### config.mk
export PLATFORM = asap7
export DESIGN_NAME = alu_issue_ctrl_flat
export DESIGN_NICKNAME = d
export VERILOG_FILES = /design/src/rtl/alu_issue_ctrl_if.sv /design/src/rtl/alu_issue_ctrl.sv /design/src/flat_wrapper.sv
export SDC_FILE = /design/constraint.sdc
export NUM_CORES = 1
export LEC_CHECK = 0
export BUFFER_PORTS_ARGS = -buffer_cell BUFx3_ASAP7_75t_R
export CORE_ASPECT_RATIO = 0.6
export CORE_MARGIN = 1
export CORE_UTILIZATION = 63
export CORNER = TC
export DETAILED_ROUTE_END_ITERATION = 8
export PLACE_DENSITY = 0.81
export SLEW_MARGIN = 5
export SYNTH_ARGS = -nofsm -noshare
export SYNTH_HDL_FRONTEND = slang
export SYNTH_SLANG_ARGS = --single-unit
### constraint.sdc
# times in ps, capacitances in fF
create_clock -name clk -period 845 [get_ports clk]
set_input_delay 42.25 -clock clk [delete_from_list [all_inputs] [get_ports clk]]
set_output_delay 42.25 -clock clk [all_outputs]
set_load 2 [all_outputs]
### src/rtl/alu_issue_ctrl_if.sv
// Command channel from instruction decode into the ALU issue controller.
// A command transfers on a rising edge where cmd_valid && cmd_ready; payload is sampled only then.
interface alu_issue_ctrl_if;
  logic       cmd_valid;
  logic       cmd_ready;
  logic [2:0] cmd_op;
  logic [2:0] cmd_rd;
  logic [2:0] cmd_rs;
  logic [2:0] cmd_rt;

  modport master (
    output cmd_valid, cmd_op, cmd_rd, cmd_rs, cmd_rt,
    input  cmd_ready
  );

  modport slave (
    input  cmd_valid, cmd_op, cmd_rd, cmd_rs, cmd_rt,
    output cmd_ready
  );
endinterface

### src/rtl/alu_issue_ctrl.sv
// Issues register-file operands to an external combinational ALU, waits EXEC_CYCLES,
// then writes the result back and latches the flags. Sequence: IDLE -> EXEC -> WB -> IDLE.
module alu_issue_ctrl #(
  parameter int EXEC_CYCLES = 1,
  parameter int REG_COUNT   = 8
) (
  input  logic                 clk,
  input  logic                 rst,
  alu_issue_ctrl_if.slave      cmd,
  input  logic                 ld_en,
  input  logic [2:0]           ld_addr,
  input  logic [31:0]          ld_data,
  output logic [31:0]          alu_a,
  output logic [31:0]          alu_b,
  output logic [2:0]           alu_op,
  input  logic [31:0]          alu_result,
  input  logic                 alu_v,
  input  logic                 alu_c,
  input  logic                 alu_z,
  input  logic                 alu_s,
  output logic [3:0]           flags,
  output logic                 done,
  output logic                 div_err,
  input  logic [2:0]           dbg_addr,
  output logic [31:0]          dbg_data,
  output logic [1:0]           dbg_state
);

  typedef enum logic [1:0] {IDLE = 2'd0, EXEC = 2'd1, WB = 2'd2} state_t;

  localparam int CW = (EXEC_CYCLES > 1) ? $clog2(EXEC_CYCLES) : 1;

  state_t          state, state_n;
  logic [31:0]     rf [REG_COUNT];
  logic [CW-1:0]   cnt;
  logic [2:0]      rd_q;
  logic [31:0]     res_q;
  logic [3:0]      flg_q;
  logic            dz_q;
  logic            accept;
  logic            exec_last;

  assign exec_last = (cnt == CW'(EXEC_CYCLES - 1));
  assign accept    = (state == IDLE) && cmd.cmd_valid && !ld_en;
  assign dbg_data  = (dbg_addr == 3'd0) ? 32'd0 : rf[dbg_addr];
  assign dbg_state = state;

  always_ff @(posedge clk or negedge rst) begin
    if (!rst) state <= IDLE;
    else      state <= state_n;
  end

  always_comb begin
    state_n       = state;
    cmd.cmd_ready = 1'b0;
    done          = 1'b0;
    div_err       = 1'b0;
    case (state)
      IDLE: begin
        // a direct load always wins the cycle over a pending command
        cmd.cmd_ready = !ld_en;
        if (accept) state_n = EXEC;
      end
      EXEC: begin
        if (exec_last) state_n = WB;
      end
      WB: begin
        done    = 1'b1;
        div_err = dz_q;
        state_n = IDLE;
      end
      default: state_n = IDLE;
    endcase
  end

  always_ff @(posedge clk or negedge rst) begin
    if (!rst) begin
      for (int i = 0; i < REG_COUNT; i++) rf[i] <= '0;
      alu_a  <= '0;
      alu_b  <= '0;
      alu_op <= '0;
      rd_q   <= '0;
      cnt    <= '0;
      res_q  <= '0;
      flg_q  <= '0;
      dz_q   <= 1'b0;
      flags  <= '0;
    end else begin
      case (state)
        IDLE: begin
          if (ld_en) begin
            if (ld_addr != 3'd0) rf[ld_addr] <= ld_data;
          end else if (cmd.cmd_valid) begin
            alu_a  <= rf[cmd.cmd_rs];
            alu_b  <= rf[cmd.cmd_rt];
            alu_op <= cmd.cmd_op;
            rd_q   <= cmd.cmd_rd;
            cnt    <= '0;
          end
        end
        EXEC: begin
          cnt <= cnt + 1'b1;
          if (exec_last) begin
            res_q <= alu_result;
            flg_q <= {alu_v, alu_c, alu_z, alu_s};
            dz_q  <= ((alu_op == 3'd3) || (alu_op == 3'd7)) && (alu_b == 32'd0);
          end
        end
        WB: begin
          // a suppressed divide leaves both the register file and flags untouched
          if (!dz_q) begin
            if (rd_q != 3'd0) rf[rd_q] <= res_q;
            flags <= flg_q;
          end
        end
        default: ;
      endcase
    end
  end

endmodule
### src/flat_wrapper.sv
// flat-port wrapper written by rule: the top's interface ports become plain ports
module alu_issue_ctrl_flat 
#(
  parameter int EXEC_CYCLES = 1,
  parameter int REG_COUNT   = 8
)
  (clk, rst, ld_en, ld_addr, ld_data, alu_a, alu_b, alu_op, alu_result, alu_v, alu_c, alu_z, alu_s, flags, done, div_err, dbg_addr, dbg_data, dbg_state, cmd_cmd_valid, cmd_cmd_op, cmd_cmd_rd, cmd_cmd_rs, cmd_cmd_rt, cmd_cmd_ready);
  alu_issue_ctrl_if cmd_i ();
  input  logic clk;
  input  logic rst;
  input  logic ld_en;
  input  logic [2:0] ld_addr;
  input  logic [31:0] ld_data;
  output logic [31:0] alu_a;
  output logic [31:0] alu_b;
  output logic [2:0] alu_op;
  input  logic [31:0] alu_result;
  input  logic alu_v;
  input  logic alu_c;
  input  logic alu_z;
  input  logic alu_s;
  output logic [3:0] flags;
  output logic done;
  output logic div_err;
  input  logic [2:0] dbg_addr;
  output logic [31:0] dbg_data;
  output logic [1:0] dbg_state;
  input wire logic [$bits(cmd_i.cmd_valid)-1:0] cmd_cmd_valid;
  input wire logic [$bits(cmd_i.cmd_op)-1:0] cmd_cmd_op;
  input wire logic [$bits(cmd_i.cmd_rd)-1:0] cmd_cmd_rd;
  input wire logic [$bits(cmd_i.cmd_rs)-1:0] cmd_cmd_rs;
  input wire logic [$bits(cmd_i.cmd_rt)-1:0] cmd_cmd_rt;
  output wire logic [$bits(cmd_i.cmd_ready)-1:0] cmd_cmd_ready;
  assign cmd_i.cmd_valid = cmd_cmd_valid;
  assign cmd_i.cmd_op = cmd_cmd_op;
  assign cmd_i.cmd_rd = cmd_cmd_rd;
  assign cmd_i.cmd_rs = cmd_cmd_rs;
  assign cmd_i.cmd_rt = cmd_cmd_rt;
  assign cmd_cmd_ready = cmd_i.cmd_ready;
  alu_issue_ctrl #(.EXEC_CYCLES(EXEC_CYCLES), .REG_COUNT(REG_COUNT)) u_core (.clk(clk), .rst(rst), .cmd(cmd_i), .ld_en(ld_en), .ld_addr(ld_addr), .ld_data(ld_data), .alu_a(alu_a), .alu_b(alu_b), .alu_op(alu_op), .alu_result(alu_result), .alu_v(alu_v), .alu_c(alu_c), .alu_z(alu_z), .alu_s(alu_s), .flags(flags), .done(done), .div_err(div_err), .dbg_addr(dbg_addr), .dbg_data(dbg_data), .dbg_state(dbg_state));
endmodule
==> results.cfg <==
[logic_synthesis]
synth_area_um2 = 347
ys_seq_area_share_pct = 36.9
synth.distinct_cells = 30
yosys_warnings = 1
synthCells = 2774
avgSynthCellArea_um2 = 0.125
ys_seq_elements = 338
synth_xor_area_share_pct = 0
synth_fa_ha_area_share_pct = 0
synth_comb_area_leader = compound AO/OA/AOI/OAI gates
synth-simple-area-share_pct = 15.4
synth_compound_area_share_pct = 37.2

[timing]
min_period_ps = 603
setup_violations = 0
max-slew-margin-rel_pct = -4.76
rsz0062_at_grt = no
fin_setup_tns_ps = 0
slew_viol_final = 48
setup_ws_ps = 242
worst_pin_slew_ps = 335
final_hold_viol_count = 0
skew_ps = 11.7
fin_crit_sh_pct = 71.4
fmax_ghz = 1.66

[power]
power_frac_comb_pct = 48.4
cellPowerDensity_mw_per_mm2 = 7140
power_frac_clock_pct = 12.8
netSwitchingPower_uw = 1060
switching_share_pct = 38.8
ir_worst_vdd_mv = 2.44
leakage_uw = 0.265
seqPwrFrac_pct = 38.8
internal-power_uw = 1670

[die]
ios = 198
die_h_um = 20.2
initial_core_util_pct = 63.5
rows = 67
die-area_um2 = 652
die_w_um = 32.3
core-area_um2 = 547

[global_routing]
grt_pass1_vias = 26399
grt_pass1_wl_mm = 15.5
grt_overflow = 0
track_usage_pct = 19.1
grtUsagem4_pct = 12.3
global_route.usage.m3_pct = 34.2
grt_max_degree = 168
grt_use_m2_pct = 45.5
grt-busiest-layer = M2

[detailed_routing]
drt.antenna.violating_nets = 0
num_vias = 31132
vias_per_cell = 9.20
wirelength_mm = 10.7
drt_iter0_drc = 1425
firstDrtPassIters = 5
wl_per_cell_um = 3.17
drcViolationCount = 0

[cts]
cts.path.max_buffers = 3
numCtsBuffers = 19
cts_tree = done
clock-sinks = 338
clk_latency_ps = 95
hold_buffers = 108
clk_pin_slew_ps = 20
htree_levels = 1
root_buffer = BUFx8
cts_setup_buffers = 0

[hold_path]
hold_class = in -> reg

[placed_design]
post-place-cells = 3235
gp_congestion = 0.617
portBuffers = 197
hpwlAfterDp_mm = 6.77
place_ws_ps = 275

[critical_path]
critPathMaxFanout = 66
setup.worst_path.start_class = register
path_cells = INVx3 -> OA21x2 -> AO21x2 -> NAND2x1 -> OA21x2
path_common_cell = OA21x2
required_ps = 915
worstSetupPathType = reg -> reg
crit_path_top_delay_cell = NAND2x1
critical_path.max_stage_delay_ps = 145
arrival_ps = 674
end_kind = register

[finish]
area_delta_synth_final_pct = 10.3
finalNetCount = 3295
drive_above_1_share_pct = 32.5
antenna_cells = 0
nFillCells = 2872
fin_cells = 3385

[run_status]
violations = max-slew violations
status = finished with violations

[job]
maxCapViolCount = 0
## final cells by class
cell class              instances  area [µm²]  area share, %
multi-input cells            1817         183           47.7
flip-flops and latches        338         128           33.4
repair buffers                348        30.0           7.82
inverters                     343        15.1           3.93
tie cells                     338        14.8           3.86
clock buffers                  30        7.26           1.89
well taps                     168        4.90           1.28
clock inverters                 3       0.292         0.0761
## cells in the mapped netlist
cell	n	area, µm²
OA21x2	258	26.3
AND5x2	1	0.292
INVx3	2	0.146
OA211x2	288	33.6
AO211x2	2	0.467
AND5x1	4	0.467
AO32x1	162	18.9
BUFx4f	4	0.467
BUFx6f	3	0.437
BUFx12f	1	0.262
OR3x1	96	8.40
NAND2x2	5	0.729
AND4x1	10	1.02
AOI21x1	69	8.05
AO21x2	5	0.510
AND3x1	71	6.21
NAND2x1	295	25.8
BUFx2	222	16.2
OR2x2	1	0.0875
AND2x2	38	3.32
TIEHIx1	1	0.0437
AO21x1	366	32.0
BUFx3	45	3.94
NOR2x2	1	0.146
OA22x2	64	9.33
OR5x1	1	0.117
DFFASRHQNx1	338	128
INVx1	341	14.9
OR4x1	2	0.204
NOR2x1	78	6.82
## kinds of logic after synthesis
group                  after synthesis
buffers and inverters              618
DFF                                338
and+or+nand+nor                    603
AOI/OAI and AO/OA                 1214
other                                1
## cell usage in the layout, fill, tap and decap left out, types with 64 or more instances in the layout
cell         count
AO21x1         366
INVx1          341
DFFASRHQNx1    338
TIEHIx1        338
NAND2x1        295
OA211x2        288
OA21x2         258
BUFx3          219
AO32x1         162
BUFx2          119
OR3x1           96
NOR2x1          78
AND3x1          71
AOI21x1         69
OA22x2          64
## layer usage
metal | up-vias | routed length [µm] | share of wire [%]
M1 | 10338 | - | -
M2 | 16195 | 3040 | 28
M3 | 4185 | 4600 | 43
M4 | 404 | 2790 | 26
M5 | 10 | 284 | 2.6
M6 | 0 | 5 | 0.047
M7 | - | 0 | 0
## power groups by stage
stage          clock (µW)  combinational (µW)  sequential, µW
6_report              351                1320            1060
5_1_grt               361                1370            1070
4_1_cts               348                1290            1060
3_5_place_dp            0                1280            1070
3_3_place_gp            0                1250            1060
2_1_floorplan           0                1060            1030
## worst max-delay path, delay by kind of cell, from the launching register on
family                 cells  cell delay (ps)
AOI/OAI and AO/OA          3              254
and+or+nand+nor            1              145
DFF                        1              108
buffers and inverters      1               29
## path summary, 6_finish.rpt
kind                                    to  slack, ps                start  cells past startpoint
setup / recovery             u_core.rf[63]        242  u_core.dbg_state[0]                      5
hold / removal             u_core.res_q[4]        0.3        alu_result[4]                      4
setup reg to reg             u_core.rf[63]        242  u_core.dbg_state[0]                      5
hold reg to reg            u_core.flags[3]         57      u_core.flags[3]                      1
max in group asynchronous   u_core.rf[185]        707                  rst                      5
min in group asynchronous  u_core.res_q[9]          9                  rst                      5
## sequential cells by signal, summed over array words and instances, names as in the netlist
signal,cells
u_core.res_q,32
u_core.rd_q,3
u_core.cnt,1
u_core.alu_op,3
u_core.dbg_state,2
u_core.dz_q,1
u_core.rf,224
u_core.alu_a,32
u_core.flg_q,4
u_core.alu_b,32
u_core.flags,4
## stage by stage
stage | instance area [µm²] | total power, µW | utilization, % | hold slack, ps
finish | 383 | 2740 | 70.1 | 0.340
global route | 383 | 2800 | 70.1 | 0.951
CTS | 382 | 2700 | 69.9 | 0.0275
detailed placement | 367 | 2340 | 67.0 | 58.3
global placement | 367 | 2310 | 67.0 | 57.8
floorplan | 362 | 2090 | - | 21.1
Note: power is estimated with default switching activity, not from simulation.
